[src/rtl/zapper_pkg.sv]
// zapper_pkg: state type and default tuning constants shared by the light-gun controller
package zapper_pkg;
    localparam int DEBOUNCE_DEFAULT = 250000;
    localparam int HIT_DEFAULT      = 64;
    typedef enum logic [2:0] {IDLE, ARM, BLACK, TARGET, RESULT, HOLDOFF} state_t;
endpackage

[src/rtl/sync_debounce.sv]
// sync_debounce: 2-flop synchronizer followed by a stable-time debouncer
// clk/reset: clock, async active-low reset; din: raw async input; dout: debounced level
module sync_debounce
    import zapper_pkg::*;
#(
    parameter int CYCLES = DEBOUNCE_DEFAULT,
    parameter int CNT_W  = 18
) (
    input  logic clk,
    input  logic reset,
    input  logic din,
    output logic dout
);
    logic s1, s2;
    logic [CNT_W-1:0] cnt;
    // cnt counts consecutive cycles where the synchronized input disagrees with dout
    always_ff @(posedge clk or negedge reset)
        if (!reset) begin
            s1   <= 1'b0;
            s2   <= 1'b0;
            cnt  <= '0;
            dout <= 1'b0;
        end else begin
            s1 <= din;
            s2 <= s1;
            if (s2 == dout)
                cnt <= '0;
            else if (cnt == CNT_W'(CYCLES - 1)) begin
                cnt  <= '0;
                dout <= s2;
            end else
                cnt <= cnt + 1'b1;
        end
endmodule

[src/rtl/zapper_ctrl.sv]
// zapper_ctrl: light-gun shot sequencer (black frame, target frame, hit/miss scoring)
// clk/reset: pixel clock, async active-low reset; trigger/detect: raw async gun inputs
// vsync (active-low)/valid: VGA timing; flash_black/flash_target: frame overrides
// hit/miss: one-cycle result pulses; busy: shot in progress
module zapper_ctrl
    import zapper_pkg::*;
#(
    parameter int DEBOUNCE_CYCLES = DEBOUNCE_DEFAULT,
    parameter int HIT_THRESHOLD   = HIT_DEFAULT,
    parameter int CNT_W           = 18
) (
    input  logic clk,
    input  logic reset,
    input  logic trigger,
    input  logic detect,
    input  logic vsync,
    input  logic valid,
    output logic flash_black,
    output logic flash_target,
    output logic hit,
    output logic miss,
    output logic busy
);
    state_t state;
    logic trig_db, trig_q, det_s1, det_s2, vs_q, cheat;
    logic shot, frame_start, lit_px, hit_ok;
    logic [CNT_W-1:0] light, light_nxt;

    sync_debounce #(.CYCLES(DEBOUNCE_CYCLES), .CNT_W(CNT_W)) u_trig (
        .clk(clk), .reset(reset), .din(trigger), .dout(trig_db)
    );

    assign shot        = trig_db & ~trig_q;
    assign frame_start = vs_q & ~vsync;
    assign lit_px      = valid & det_s2;
    // saturating increment; the score uses the post-increment value so the last pixel counts
    assign light_nxt   = light + CNT_W'(lit_px & ~&light);
    assign hit_ok      = ~cheat & (light_nxt >= CNT_W'(HIT_THRESHOLD));

    always_ff @(posedge clk or negedge reset)
        if (!reset) begin
            state        <= IDLE;
            trig_q       <= 1'b0;
            det_s1       <= 1'b0;
            det_s2       <= 1'b0;
            vs_q         <= 1'b1;
            cheat        <= 1'b0;
            light        <= '0;
            flash_black  <= 1'b0;
            flash_target <= 1'b0;
            hit          <= 1'b0;
            miss         <= 1'b0;
            busy         <= 1'b0;
        end else begin
            det_s1 <= detect;
            det_s2 <= det_s1;
            vs_q   <= vsync;
            trig_q <= trig_db;
            hit    <= 1'b0;
            miss   <= 1'b0;
            case (state)
                IDLE:
                    if (shot) begin
                        state <= ARM;
                        busy  <= 1'b1;
                    end
                ARM:
                    if (frame_start) begin
                        state       <= BLACK;
                        flash_black <= 1'b1;
                        cheat       <= 1'b0;
                    end
                BLACK: begin
                    // any light during the black frame means the sensor is not looking at the screen
                    if (lit_px)
                        cheat <= 1'b1;
                    if (frame_start) begin
                        state        <= TARGET;
                        flash_black  <= 1'b0;
                        flash_target <= 1'b1;
                        light        <= '0;
                    end
                end
                TARGET: begin
                    light <= light_nxt;
                    if (frame_start) begin
                        state        <= RESULT;
                        flash_target <= 1'b0;
                        hit          <= hit_ok;
                        miss         <= ~hit_ok;
                    end
                end
                RESULT:
                    state <= HOLDOFF;
                HOLDOFF:
                    if (!trig_db) begin
                        state <= IDLE;
                        busy  <= 1'b0;
                    end
                default:
                    state <= IDLE;
            endcase
        end
endmodule
[config.mk]
export PLATFORM = asap7
export DESIGN_NAME = zapper_ctrl
export DESIGN_NICKNAME = d
export VERILOG_FILES = /design/src/rtl/zapper_pkg.sv /design/src/rtl/sync_debounce.sv /design/src/rtl/zapper_ctrl.sv
export SDC_FILE = /design/constraint.sdc
export NUM_CORES = 1
export LEC_CHECK = 0
export ABC_AREA = 1
export BUFFER_PORTS_ARGS = -buffer_cell BUFx2_ASAP7_75t_R
export CAP_MARGIN = 15
export CORE_MARGIN = 1.2
export CORE_UTILIZATION = 30
export CORNER = TC
export CTS_CLUSTER_DIAMETER = 30
export DETAILED_ROUTE_END_ITERATION = 16
export SLEW_MARGIN = 10
export SYNTH_ARGS = -nofsm -noshare
export SYNTH_HDL_FRONTEND = slang
export SYNTH_SLANG_ARGS = --single-unit
[constraint.sdc]
# times in ps, capacitances in fF
create_clock -name clk -period 710 [get_ports clk]
set_input_delay 106.5 -clock clk [delete_from_list [all_inputs] [get_ports clk]]
set_output_delay 106.5 -clock clk [all_outputs]
set_load 1 [all_outputs]
Word-level counts from Yosys, hierarchy flattened
Cells that the tools add are included.
{"block": "op_classes", "add_sub_neg": 2, "order_cmp": 1, "n_eq_ne": 13, "muxes": 23, "n_bitwise": 10, "n_reduce_logical": 13}
{"op": "two-way mux 18 bit", "n": 3}
{"op": "case mux 18 bit (2 select lines)", "n": 1}
{"op": "adder 18 x 1 -> 18 bit", "n": 1}
{"op": "adder 18 x 1 -> 18 bit (second input constant)", "n": 1}
{"op": "== test 18 bit (second input constant)", "n": 1}
{"op": ">= comparator 18 x 7 -> 1 bit (second input constant)", "n": 1}
{"op": "case mux 3 bit (6 select lines)", "n": 1}
{"op": "AND reduction 18 bit", "n": 1}
{"op": "two-way mux 3 bit", "n": 5}
{"op": "!= test 2 bit (second input constant)", "n": 6}
{"op": "AND reduction 3 bit", "n": 4}
{"op": "two-way mux 1 bit", "n": 9}
{"op": "case mux 1 bit (2 select lines)", "n": 4}
{"op": "== test 3 x 2 -> 1 bit (second input constant)", "n": 2}
{"op": "== test 3 bit (second input constant)", "n": 2}
{"op": "nonzero test 2 bit", "n": 3}
{"op": "AND 1 bit", "n": 5}
{"op": "inverter 1 bit", "n": 5}
{"op": "AND reduction 5 bit", "n": 1}
{"op": "AND reduction 2 bit", "n": 2}
{"op": "== test 3 x 1 -> 1 bit (second input constant)", "n": 1}
{"op": "zero test 3 bit", "n": 1}
{"op": "== test 1 bit", "n": 1}
{"op": "zero test 1 bit", "n": 1}
{"block": "totals", "regBits": 52, "inputBits": 6, "out_inout_bits": 5, "wordCells": 78}

Depth between registers and ports, before layout
Gate-level depths: netlist (run 1).
{"block": "depth", "word_depth": 9, "depth_mapped": 14, "depth_no_buf": 13}

Cells and area by module
A second synthesis (run 1) with hierarchy kept.
{"block": "hier_totals", "cells_unflattened": 335, "hier_area_um2": 46.189}
{"mod": "zapper_ctrl", "n_inst": 1, "cells_each": 216, "area_per_inst_um2": 29.277, "seq_area_each_um2": 11.751}
{"mod": "sync_debounce", "n_inst": 1, "cells_each": 119, "area_per_inst_um2": 16.913, "seq_area_each_um2": 7.961}

Least setup slack after synthesis (run 1)
No wires, ideal clock.
{"block": "synth_path", "path_type": "register to register", "start": "register light[4]", "end": "register hit", "setup_time_ps": 21.2, "arrival_time_ps": 333.7, "required_time_ps": 688.8, "path_slack_ps": 355.1, "path_stages_with_launch": 13, "n_path_buf": 0, "synth_period_minus_slack_ps": 354.9, "cell_sequence": "DFFASRHQNx1 NOR2x2 NAND2x2 NOR2x1 AOI21x1 NAND3x2 NOR2x2 AOI21x1 NAND2x1 NOR2x1 NAND2x1 OAI21x1 NOR2x2"}
{"block": "synth_via", "elab_chain_len": 8}
{"item": "start: declaration", "line": "zapper_ctrl.sv:27", "rtl": "logic [CNT_W-1:0] light, light_nxt;"}
{"item": "start signal: assignment", "line": "zapper_ctrl.sv:85", "rtl": "light <= light_nxt;"}
{"item": "AND reduction 18 bit", "line": "zapper_ctrl.sv:37", "rtl": "assign light_nxt = light + CNT_W'(lit_px & ~&light);"}
{"item": "zero test 1 bit", "line": "zapper_ctrl.sv:37"}
{"item": "AND 1 bit", "line": "zapper_ctrl.sv:37"}
{"item": "adder 18 x 1 -> 18 bit (*)", "line": "zapper_ctrl.sv:37"}
{"item": ">= comparator 18 x 7 -> 1 bit (*)", "line": "zapper_ctrl.sv:38", "rtl": "assign hit_ok = ~cheat & (light_nxt >= CNT_W'(HIT_THRESHOLD));"}
{"item": "AND 1 bit (*)", "line": "zapper_ctrl.sv:38"}
{"item": "two-way mux 1 bit (*)", "line": "zapper_ctrl.sv:86", "rtl": "if (frame_start) begin"}
{"item": "two-way mux 1 bit (*)", "line": "zapper_ctrl.sv:61", "rtl": "case (state)"}
{"item": "end signal: assignment", "line": "zapper_ctrl.sv:89", "rtl": "hit <= hit_ok;"}
{"item": "end: declaration", "line": "zapper_ctrl.sv:20", "rtl": "output logic hit,"}
Every way passes the cells marked *; elsewhere a longest branch is shown, timed or not.
A chain may end at the register's enable or synchronous reset.

Final worst setup path (run 1)
{"block": "layout_path", "start": "register light[12]", "end": "register hit"}
The elaborated chain is that of the path after synthesis.

==> impl_metrics.csv, run 1 <==
group,metric,value,unit
finish,fillCellCount,664,
setup_path,r2r_end,"hit$_DFF_PN0_",
global_route,grt-ovfl-total,0,
timing,rsz0062_at_grt,"false",
finish,final_common_cell,"INVx1",
placement,place.gp.congestion,0.4952,
timing,period_needed,383.5,ps
yosys,synth_ff_type,"DFFASRHQNx1",
timing,relSlewSlack,0.2508,
die,pin_count,11,
cts,clockBufferDepth,2,
drt,post_drt_wl_per_cell,1.530,µm
finish,final_cell_mix,"58 x INVx1, 52 x DFFASRHQNx1, 52 x TIEHIx1",
cts,clk_pin_slew,30,ps
yosys,yosys.cell_types.count,36,
finish,final_cell_area,50.36,µm²
global_route,grt_pass1_vias,2534,
die,dieHeight,14.56,µm
worst_hold_path,worstHoldStart,"trigger",
timing,setup_tns,0,ps
finish,syn_to_final_growth,13.58,%
yosys,synthCells,313,
die,initial_core_util,0.3085,
yosys,ys_seq_area_frac,0.4446,
timing,setup_ws,326.5,ps
yosys,async_reset_ff_frac,1.000,
setup_path,r2r_slack,326,ps
yosys,synth.cell_area,44.34,µm²
drt,drc,0,
finish,antenna_cells,0,
yosys,ys_ff_latch,52,
timing,max_freq,2607,MHz
cts,cts_resized,0,
global_route,grt_usage,0.04324,
cts,htree_levels,2,
cts,cts-buffers-inserted,5,
setup_path,cp_data_arrival_time,427,ps
setup_path,crit_path_max_fanout,6,
timing,fin_worst_skew,4.523,ps
timing,finalMaxSlewViolations,0,
yosys,yosysWarnings,1,
job,cap_violations,0,
die,core-area,143.7,µm²
finish,layout-drive-gt1-share,0.1772,
cts,cts-root-buf,"BUFx4",
setup_path,ff2ff_path_depth,12,
cts,cts_tree,"done",
placement,hpwl,536.8,µm
global_route,grt_max_degree,53,
power,p_total,216.0,µW
drt,vias,2788,
timing,worstMarginPinSlew,239.7,ps
drt,viasPerCell,5.983,
worst_hold_path,hold_depth,1,
power,p_leak,32.33,nW
power,irDropWorstVdd,1.276,mV
worst_hold_path,hold_path_class,"in -> reg",
worst_hold_path,holdPathEnd,"u_trig.s1$_DFF_PN0_",
die,rows,44,
drt,wl,713,µm
drt,drtPass1Iterations,3,
drt,first_iter_violations,96,
yosys,synthXorXnorAreaFrac,0.03256,
cts,cts_setup_buffers,0,
drt,antenna_left,0,
timing,post-route-period-util,0.5402,
setup_path,required,753,ps
finish,nNetsFinal,383,
global_route,grt_pass1_wl,1.198,mm
yosys,synthSimpleGateAreaFrac,0.2890,
finish,reg_top3,"light: 18 flops, u_trig.cnt: 18 flops, state: 3 flops",
cts,clk_latency,59,ps
setup_path,worstSetupEndpointType,"flop",
yosys,syn_avg_cell_area,0.1417,µm²
die,die_x,14.56,µm
cts,clock_sinks,52,
yosys,synthAdderAreaFrac,0,
power,power_density,4289,nW/µm²
placement,placed_cell_area,49.50,µm²
yosys,synth_comb_area_leader,"simple AND/OR/NAND/NOR gates",
yosys,synth_compound_area_frac,0.1618,
setup_path,rr_startpoint,"light[12]$_DFFE_PN0P_",
setup_path,worstSetupStartpointType,"flop",
timing,setup_viol,0,
cts,cts_hold_buf,0,
placement,post-place-ws,330.9,ps
placement,portBuffers,10,
timing,report.final.hold_viol_count,0,
die,die_area,211.9,µm²
setup_path,critical_path_class,"reg -> reg",
run_status,status,"finished clean",
-- through the flow --
| step | utilization | std cells | hold slack [ps] |
|---|---|---|---|
| finish | 0.3504 | 466 | 44.06 |
| global route | 0.3504 | 466 | 39.63 |
| global placement | 0.3445 | 458 | 46.76 |
| CTS | 0.3504 | 466 | 42.49 |
| detailed placement | 0.3445 | 458 | 46.91 |
| floorplan | - | 364 | 46.63 |
-- metal layers --
layer | wire length, µm | GRT usage
M2 | 306 | 0.1034
M3 | 354 | 0.08409
M4 | 42 | 0.01272
M5 | 10 | 0.009762
M6 | 0 | 0
M7 | 0 | 0
-- cells by family after synthesis --
family / count (synthesis)
AND/OR/NAND/NOR: 123
other: 1
AO/OA/AOI/OAI: 62
flip-flops: 52
buffers and inverters: 66
XOR/XNOR: 9
-- worst max-delay path by stage --
stage | cells after the start | start | endpoint | slack (ps)
detailed placement | 12 | light[12]$_DFFE_PN0P_ | hit$_DFF_PN0_ | 331
finish | 12 | light[12]$_DFFE_PN0P_ | hit$_DFF_PN0_ | 326
floorplan | 12 | light[4]$_DFFE_PN0P_ | hit$_DFF_PN0_ | 355
global route | 12 | light[12]$_DFFE_PN0P_ | hit$_DFF_PN0_ | 314
CTS | 12 | light[12]$_DFFE_PN0P_ | hit$_DFF_PN0_ | 328
global placement | 12 | light[12]$_DFFE_PN0P_ | miss$_DFF_PN0_ | 339
-- power by group --
| part | leakage, nW | internal, mW | switching (mW) |
|---|---|---|---|
| clock network | 1.05 | 0.0207 | 0.0282 |
| registers | 7.76 | 0.0725 | 0.0148 |
| logic | 23.5 | 0.0332 | 0.0466 |
| total | 32.3 | 0.126 | 0.0896 |
-- cell usage after synthesis (all sizes together) (2+ instances only) --
cell	number	area share
AND2	13	0.026
AND3	25	0.050
AND4	3	0.0069
AND5	2	0.0053
AO21	11	0.022
AO22	7	0.021
AO32	7	0.018
AOI21	12	0.032
BUF	4	0.0082
DFFASRHQN	52	0.44
INV	62	0.063
NAND2	27	0.057
NAND3	6	0.031
NOR2	36	0.082
NOR3	4	0.017
OA21	5	0.012
OAI21	12	0.032
OAI22	4	0.013
OR3	5	0.0099
XOR2	8	0.029
-- critical path, cell delays in order (launching register included) --
cell	delay, ps
DFFASRHQNx1	100
INVx3	18
NAND3x1	24
NOR2x2	21
AOI21x1	46
NAND3x2	37
NOR2x2	23
NOR2x1	23
OAI21x1	18
NOR2x1	14
NAND2x1	15
OAI21x1	15
NOR2x2	11
-- cell type report --
class / count / area [µm²] / share of cell area
multi-input combinational: 194 / 21.43 / 0.4256
sequential: 52 / 19.71 / 0.3914
inverter: 62 / 2.785 / 0.05530
tap: 88 / 2.566 / 0.05096
tie: 52 / 2.274 / 0.04517
clock buffer: 7 / 0.7873 / 0.01563
timing repair buffer: 10 / 0.7290 / 0.01448
clock inverter: 1 / 0.07290 / 0.001448
Power figures use the tool's default switching activity.
==> run 2: changes to the inputs <==
==> constraint.sdc (replaced) <==
# times in ps, capacitances in fF
create_clock -name clk -period 375 [get_ports clk]
set_input_delay 56.25 -clock clk [delete_from_list [all_inputs] [get_ports clk]]
set_output_delay 56.25 -clock clk [all_outputs]
set_load 1 [all_outputs]
==> impl_metrics.csv, run 2 (synthesis results as in run 1) <==
group,metric,value,unit
finish,layout-drive-gt1-share,0.2051,
placement,placed_cell_area,50.20,µm²
setup_path,cp_data_arrival_time,397,ps
global_route,m4_usage,0.01328,
power,switching_power,170.4,µW
drt,wl_m2,330,µm
timing,period_needed,353.8,ps
timing,setup_tns,0,ps
die,pin_count,11,
placement,portBuffers,10,
finish,nNetsFinal,395,
die,core-area,143.7,µm²
global_route,globalRoutem3Util,0.08740,
die,die_area,211.9,µm²
cts,clockBufferDepth,2,
power,seqPwrFrac,0.369,
die,dieHeight,14.56,µm
cts,htree_levels,2,
setup_path,crit_chain,"OR3x1, NOR2x1, INVx1, OR3x1, NOR2x1, AND3x2, AND2x2, AO21x1, AND3x1",
run_status,status,"finished clean",
drt,post_drt_wl_per_cell,1.563,µm
power,power_density,8380,nW/µm²
setup_path,worstSetupStartpointType,"flop",
timing,setup_viol,0,
placement,hpwl,555.3,µm
timing,relSlewSlack,0.2344,
global_route,grt_pass1_vias,2607,
power,p_total,432.5,µW
finish,final_cell_area,51.61,µm²
drt,viasPerCell,6.004,
global_route,grt_max_degree,53,
cts,clk_latency,60,ps
power,power_frac_clock,0.251,
cts,cts-buffers-inserted,5,
timing,setup_ws,21.25,ps
cts,cts-root-buf,"BUFx4",
placement,post-place-ws,14.12,ps
finish,final_cells,478,
job,cap_violations,0,
worst_hold_path,worstHoldStart,"detect",
setup_path,crit_path_max_fanout,6,
die,rows,44,
drt,drc,0,
power,swShare,0.3940,
placement,place.gp.congestion,0.5077,
finish,final_cell_mix,"57 x INVx1, 52 x DFFASRHQNx1, 52 x TIEHIx1",
power,p_leak,34.60,nW
timing,rsz0062_at_grt,"false",
global_route,grt_pass1_wl,1.258,mm
drt,antenna_left,0,
drt,vias,2870,
drt,drtPass1Iterations,2,
power,irDropWorstVdd,2.472,mV
finish,antenna_cells,0,
power,pwr-share-comb,0.380,
finish,syn_to_final_growth,16.41,%
setup_path,critPathSlowestCell,"DFFASRHQNx1",
timing,finalMaxSlewViolations,0,
setup_path,worstSetupStartpoint,"u_trig.cnt[1]$_DFF_PN0_",
power,intPower,262.1,µW
global_route,grt-ovfl-total,0,
die,die_x,14.56,µm
finish,fillCellCount,682,
cts,cts_tree,"done",
die,initial_core_util,0.3085,
timing,report.final.hold_viol_count,0,
timing,max_freq,2827,MHz
cts,clk_pin_slew,29,ps
global_route,grt.busiest_layer,"M2",
setup_path,slowest_delay,74,ps
drt,m3_length,365,µm
finish,final_common_cell,"INVx1",
setup_path,worstSetupEndpointType,"flop",
global_route,use_m2,0.1096,
setup_path,rr_startpoint,"u_trig.cnt[1]$_DFF_PN0_",
worst_hold_path,hold_path_class,"in -> reg",
cts,clock_sinks,52,
drt,wl,747,µm
setup_path,required,418,ps
timing,post-route-period-util,0.9433,
global_route,grt_usage,0.04507,
drt,wl_m4,40,µm
drt,first_iter_violations,62,
setup_path,critical_path_class,"reg -> reg",
timing,worstMarginPinSlew,245.0,ps
timing,fin_worst_skew,4.644,ps
finish,reg_top3,"light: 18 flops, u_trig.cnt: 18 flops, state: 3 flops",
placement,dpl.cell_count,466,
-- run 2: cell count changes in the layout (fill, tap and decap cells not counted), sizes merged --
cell  before  now
BUF       17   30
INV       63   62
-- run 2: power by group through the flow --
stage / logic (mW) / registers [mW] / clock network, mW
global placement: 0.165 / 0.163 / 0
CTS: 0.166 / 0.160 / 0.110
global route: 0.176 / 0.161 / 0.115
floorplan: 0.139 / 0.162 / 0
detailed placement: 0.165 / 0.164 / 0
finish: 0.165 / 0.160 / 0.108
-- run 2: final cells by class --
type	instances	area [µm²]	share of cell area
inverters	62	2.799	0.05424
well taps	88	2.566	0.04972
repair buffers	22	1.735	0.03362
tie cells	52	2.274	0.04407
flip-flops and latches	52	19.71	0.3819
multi-input cells	194	21.43	0.4153
clock buffers	8	1.094	0.02119
-- run 2: layer usage --
layer,part of all wire,vias to the layer above
M7,0,-
M3,0.49,80
M2,0.44,1667
M4,0.054,10
M5,0.013,0
M1,-,1113
M6,0,0
-- run 2: path summary, 6_finish.rpt --
kind	cells past startpoint	slack [ps]	endpoint
max	9	21	u_trig.cnt[16]$_DFF_PN0_
min	2	11	det_s1$_DFF_PN0_
max reg2reg	9	21	u_trig.cnt[16]$_DFF_PN0_
min reg2reg	1	46	u_trig.s2$_DFF_PN0_
max in group asynchronous	1	248	vs_q$_DFF_PN1_
min in group asynchronous	1	36	flash_black$_DFFE_PN0P_
-- run 2: critical path: cells and delay by family, from the launching register on --
family | cells | cell delay (ps)
simple gates | 7 | 226
flops | 1 | 74
buf+inv | 1 | 19
compound gates | 1 | 17
-- run 2: repair_timing --
action,CTS,global route
resized for setup,0,1
setup buffers,0,1
setup endpoints to repair,0,1
hold buffers,3,0
hold endpoints to repair,3,0
-- run 2: metrics by stage --
step,hold WS [ps],utilization
final,10.74,0.3592
after global routing,6.409,0.3592
after floorplan,29.58,-
after detailed placement,48.27,0.3493
after CTS,9.514,0.3585
after global placement,47.40,0.3493
==> run 3: changes to the inputs <==
--- a/config.mk
+++ b/config.mk
@@ -13,7 +13,8 @@
 export CORNER = TC
 export CTS_CLUSTER_DIAMETER = 30
 export DETAILED_ROUTE_END_ITERATION = 16
-export SLEW_MARGIN = 10
+export RECOVER_POWER = 25
+export SLEW_MARGIN = 20
 export SYNTH_ARGS = -nofsm -noshare
 export SYNTH_HDL_FRONTEND = slang
 export SYNTH_SLANG_ARGS = --single-unit
==> impl_metrics.csv, run 3 (synthesis results as in run 1) <==
group,metric,value,unit
timing,finalMaxSlewViolations,0,
finish,syn_to_final_growth,17.03,%
die,die_x,14.56,µm
drt,wl,747,µm
finish,antenna_cells,0,
timing,report.final.hold_viol_count,0,
cts,cts-buffers-inserted,5,
drt,post_drt_wl_per_cell,1.556,µm
power,power_density,8348,nW/µm²
global_route,grt_max_degree,53,
timing,worstMarginPinSlew,89.79,ps
drt,antenna_left,0,
finish,final_common_cell,"INVx1",
power,p_leak,34.97,nW
setup_path,critical_path_class,"reg -> reg",
cts,clock_sinks,52,
finish,final_cell_mix,"57 x INVx1, 52 x DFFASRHQNx1, 52 x TIEHIx1",
timing,post-route-period-util,0.9438,
power,seqPwrFrac,0.368,
setup_path,cp_data_arrival_time,397,ps
finish,reg_top3,"light: 18 flops, u_trig.cnt: 18 flops, state: 3 flops",
setup_path,crit_path_max_fanout,6,
finish,nNetsFinal,397,
die,initial_core_util,0.3085,
power,swShare,0.3933,
cts,clockBufferDepth,2,
global_route,grt_pass1_wl,1.258,mm
global_route,grt_pass1_vias,2607,
cts,htree_levels,2,
die,dieHeight,14.56,µm
placement,place.gp.congestion,0.5077,
job,cap_violations,0,
timing,fin_worst_skew,4.446,ps
drt,first_iter_violations,68,
cts,clk_pin_slew,31,ps
finish,fillCellCount,687,
placement,dpl.cell_count,466,
finish,regArea,19.71,µm²
die,core-area,143.7,µm²
timing,setup_viol,0,
finish,layout-drive-gt1-share,0.2092,
finish,multi_input_area,21.43,µm²
drt,drtPass1Iterations,2,
drt,vias,2874,
timing,max_freq,2825,MHz
die,rows,44,
setup_path,required,418,ps
finish,final_cells,480,
die,die_area,211.9,µm²
timing,rsz0062_at_grt,"false",
timing,period_needed,353.9,ps
run_status,status,"finished clean",
power,switching_power,170.4,µW
power,irDropWorstVdd,2.464,mV
setup_path,worstSetupEndpointType,"flop",
die,pin_count,11,
setup_path,worstSetupStartpointType,"flop",
timing,relSlewSlack,0.7194,
cts,cts-root-buf,"BUFx4",
drt,drc,0,
cts,cts_tree,"done",
cts,clk_latency,60,ps
placement,portBuffers,10,
power,intPower,262.8,µW
drt,viasPerCell,5.988,
worst_hold_path,hold_path_class,"in -> async",
placement,hpwl,555.3,µm
global_route,grt_usage,0.04507,
power,pwr-share-comb,0.382,
timing,setup_tns,0,ps
power,power_frac_clock,0.250,
global_route,grt-ovfl-total,0,
[run 3: power by group through the flow]
stage | Sequential [mW] | Combinational, mW | Clock [mW]
floorplan | 0.162 | 0.139 | 0
global placement | 0.163 | 0.165 | 0
detailed placement | 0.164 | 0.165 | 0
CTS | 0.160 | 0.166 | 0.110
global route | 0.161 | 0.177 | 0.115
finish | 0.159 | 0.165 | 0.108
[run 3: metrics by stage]
step	utilization	worst slack, ps	total power [mW]	instance area, µm²	hold slack (ps)
after floorplan	-	20.10	0.3013	46.57	29.58
after global placement	0.3493	18.68	0.3274	50.20	47.40
after detailed placement	0.3493	14.12	0.3283	50.20	48.27
after CTS	0.3585	7.792	0.4358	51.51	9.514
after global routing	0.3611	3.965	0.4533	51.89	0.7131
final	0.3611	21.07	0.4332	51.89	2.020
[run 3: area by class of cell]
cell class	count	share of cell area
Tap cell	88	0.04945
Clock buffer	8	0.02107
Multi-Input combinational cell	194	0.4130
Tie cell	52	0.04383
Timing Repair Buffer	24	0.03877
Sequential cell	52	0.3799
Inverter	62	0.05395
[run 3: critical path, stage by stage (launching register included)]
cell	delay, ps
DFFASRHQNx1	72
NOR2x2	26
NAND3x2	21
NOR2x2	21
AOI21x1	44
NAND2x2	37
OAI21x1	25
NAND2x1	14
NAND3x1	20
NOR2x1	14
NAND2x1	15
OAI21x1	15
NOR2x2	11
[run 3: final timing paths]
path                                       from                        to  depth (start not counted)  slack, ps
min in group clk                         detect          det_s1$_DFF_PN0_                          2         11
hold reg to reg             u_trig.s1$_DFF_PN0_       u_trig.s2$_DFF_PN0_                          1         46
max in group asynchronous                 reset  u_trig.cnt[10]$_DFF_PN0_                          3        232
hold / removal                            reset          busy$_DFFE_PN0P_                          1          2
setup reg to reg           light[9]$_DFFE_PN0P_             hit$_DFF_PN0_                         12         21
setup / recovery           light[9]$_DFFE_PN0P_             hit$_DFF_PN0_                         12         21
[run 3: routing by layer]
metal,GRT usage,vias up,wire length (µm)
M1,-,1117,-
M2,0.1096,1666,333
M3,0.08740,81,361
M4,0.01328,10,42
M5,0.008395,0,10
M6,0,0,0
M7,0,-,0
[run 3: timing repair]
action,in CTS,in global routing
endpoints found under the setup margin,0,1
hold buffers,3,0
gates resized for setup,0,1
setup buffers,0,1
endpoints found under the hold margin,3,0
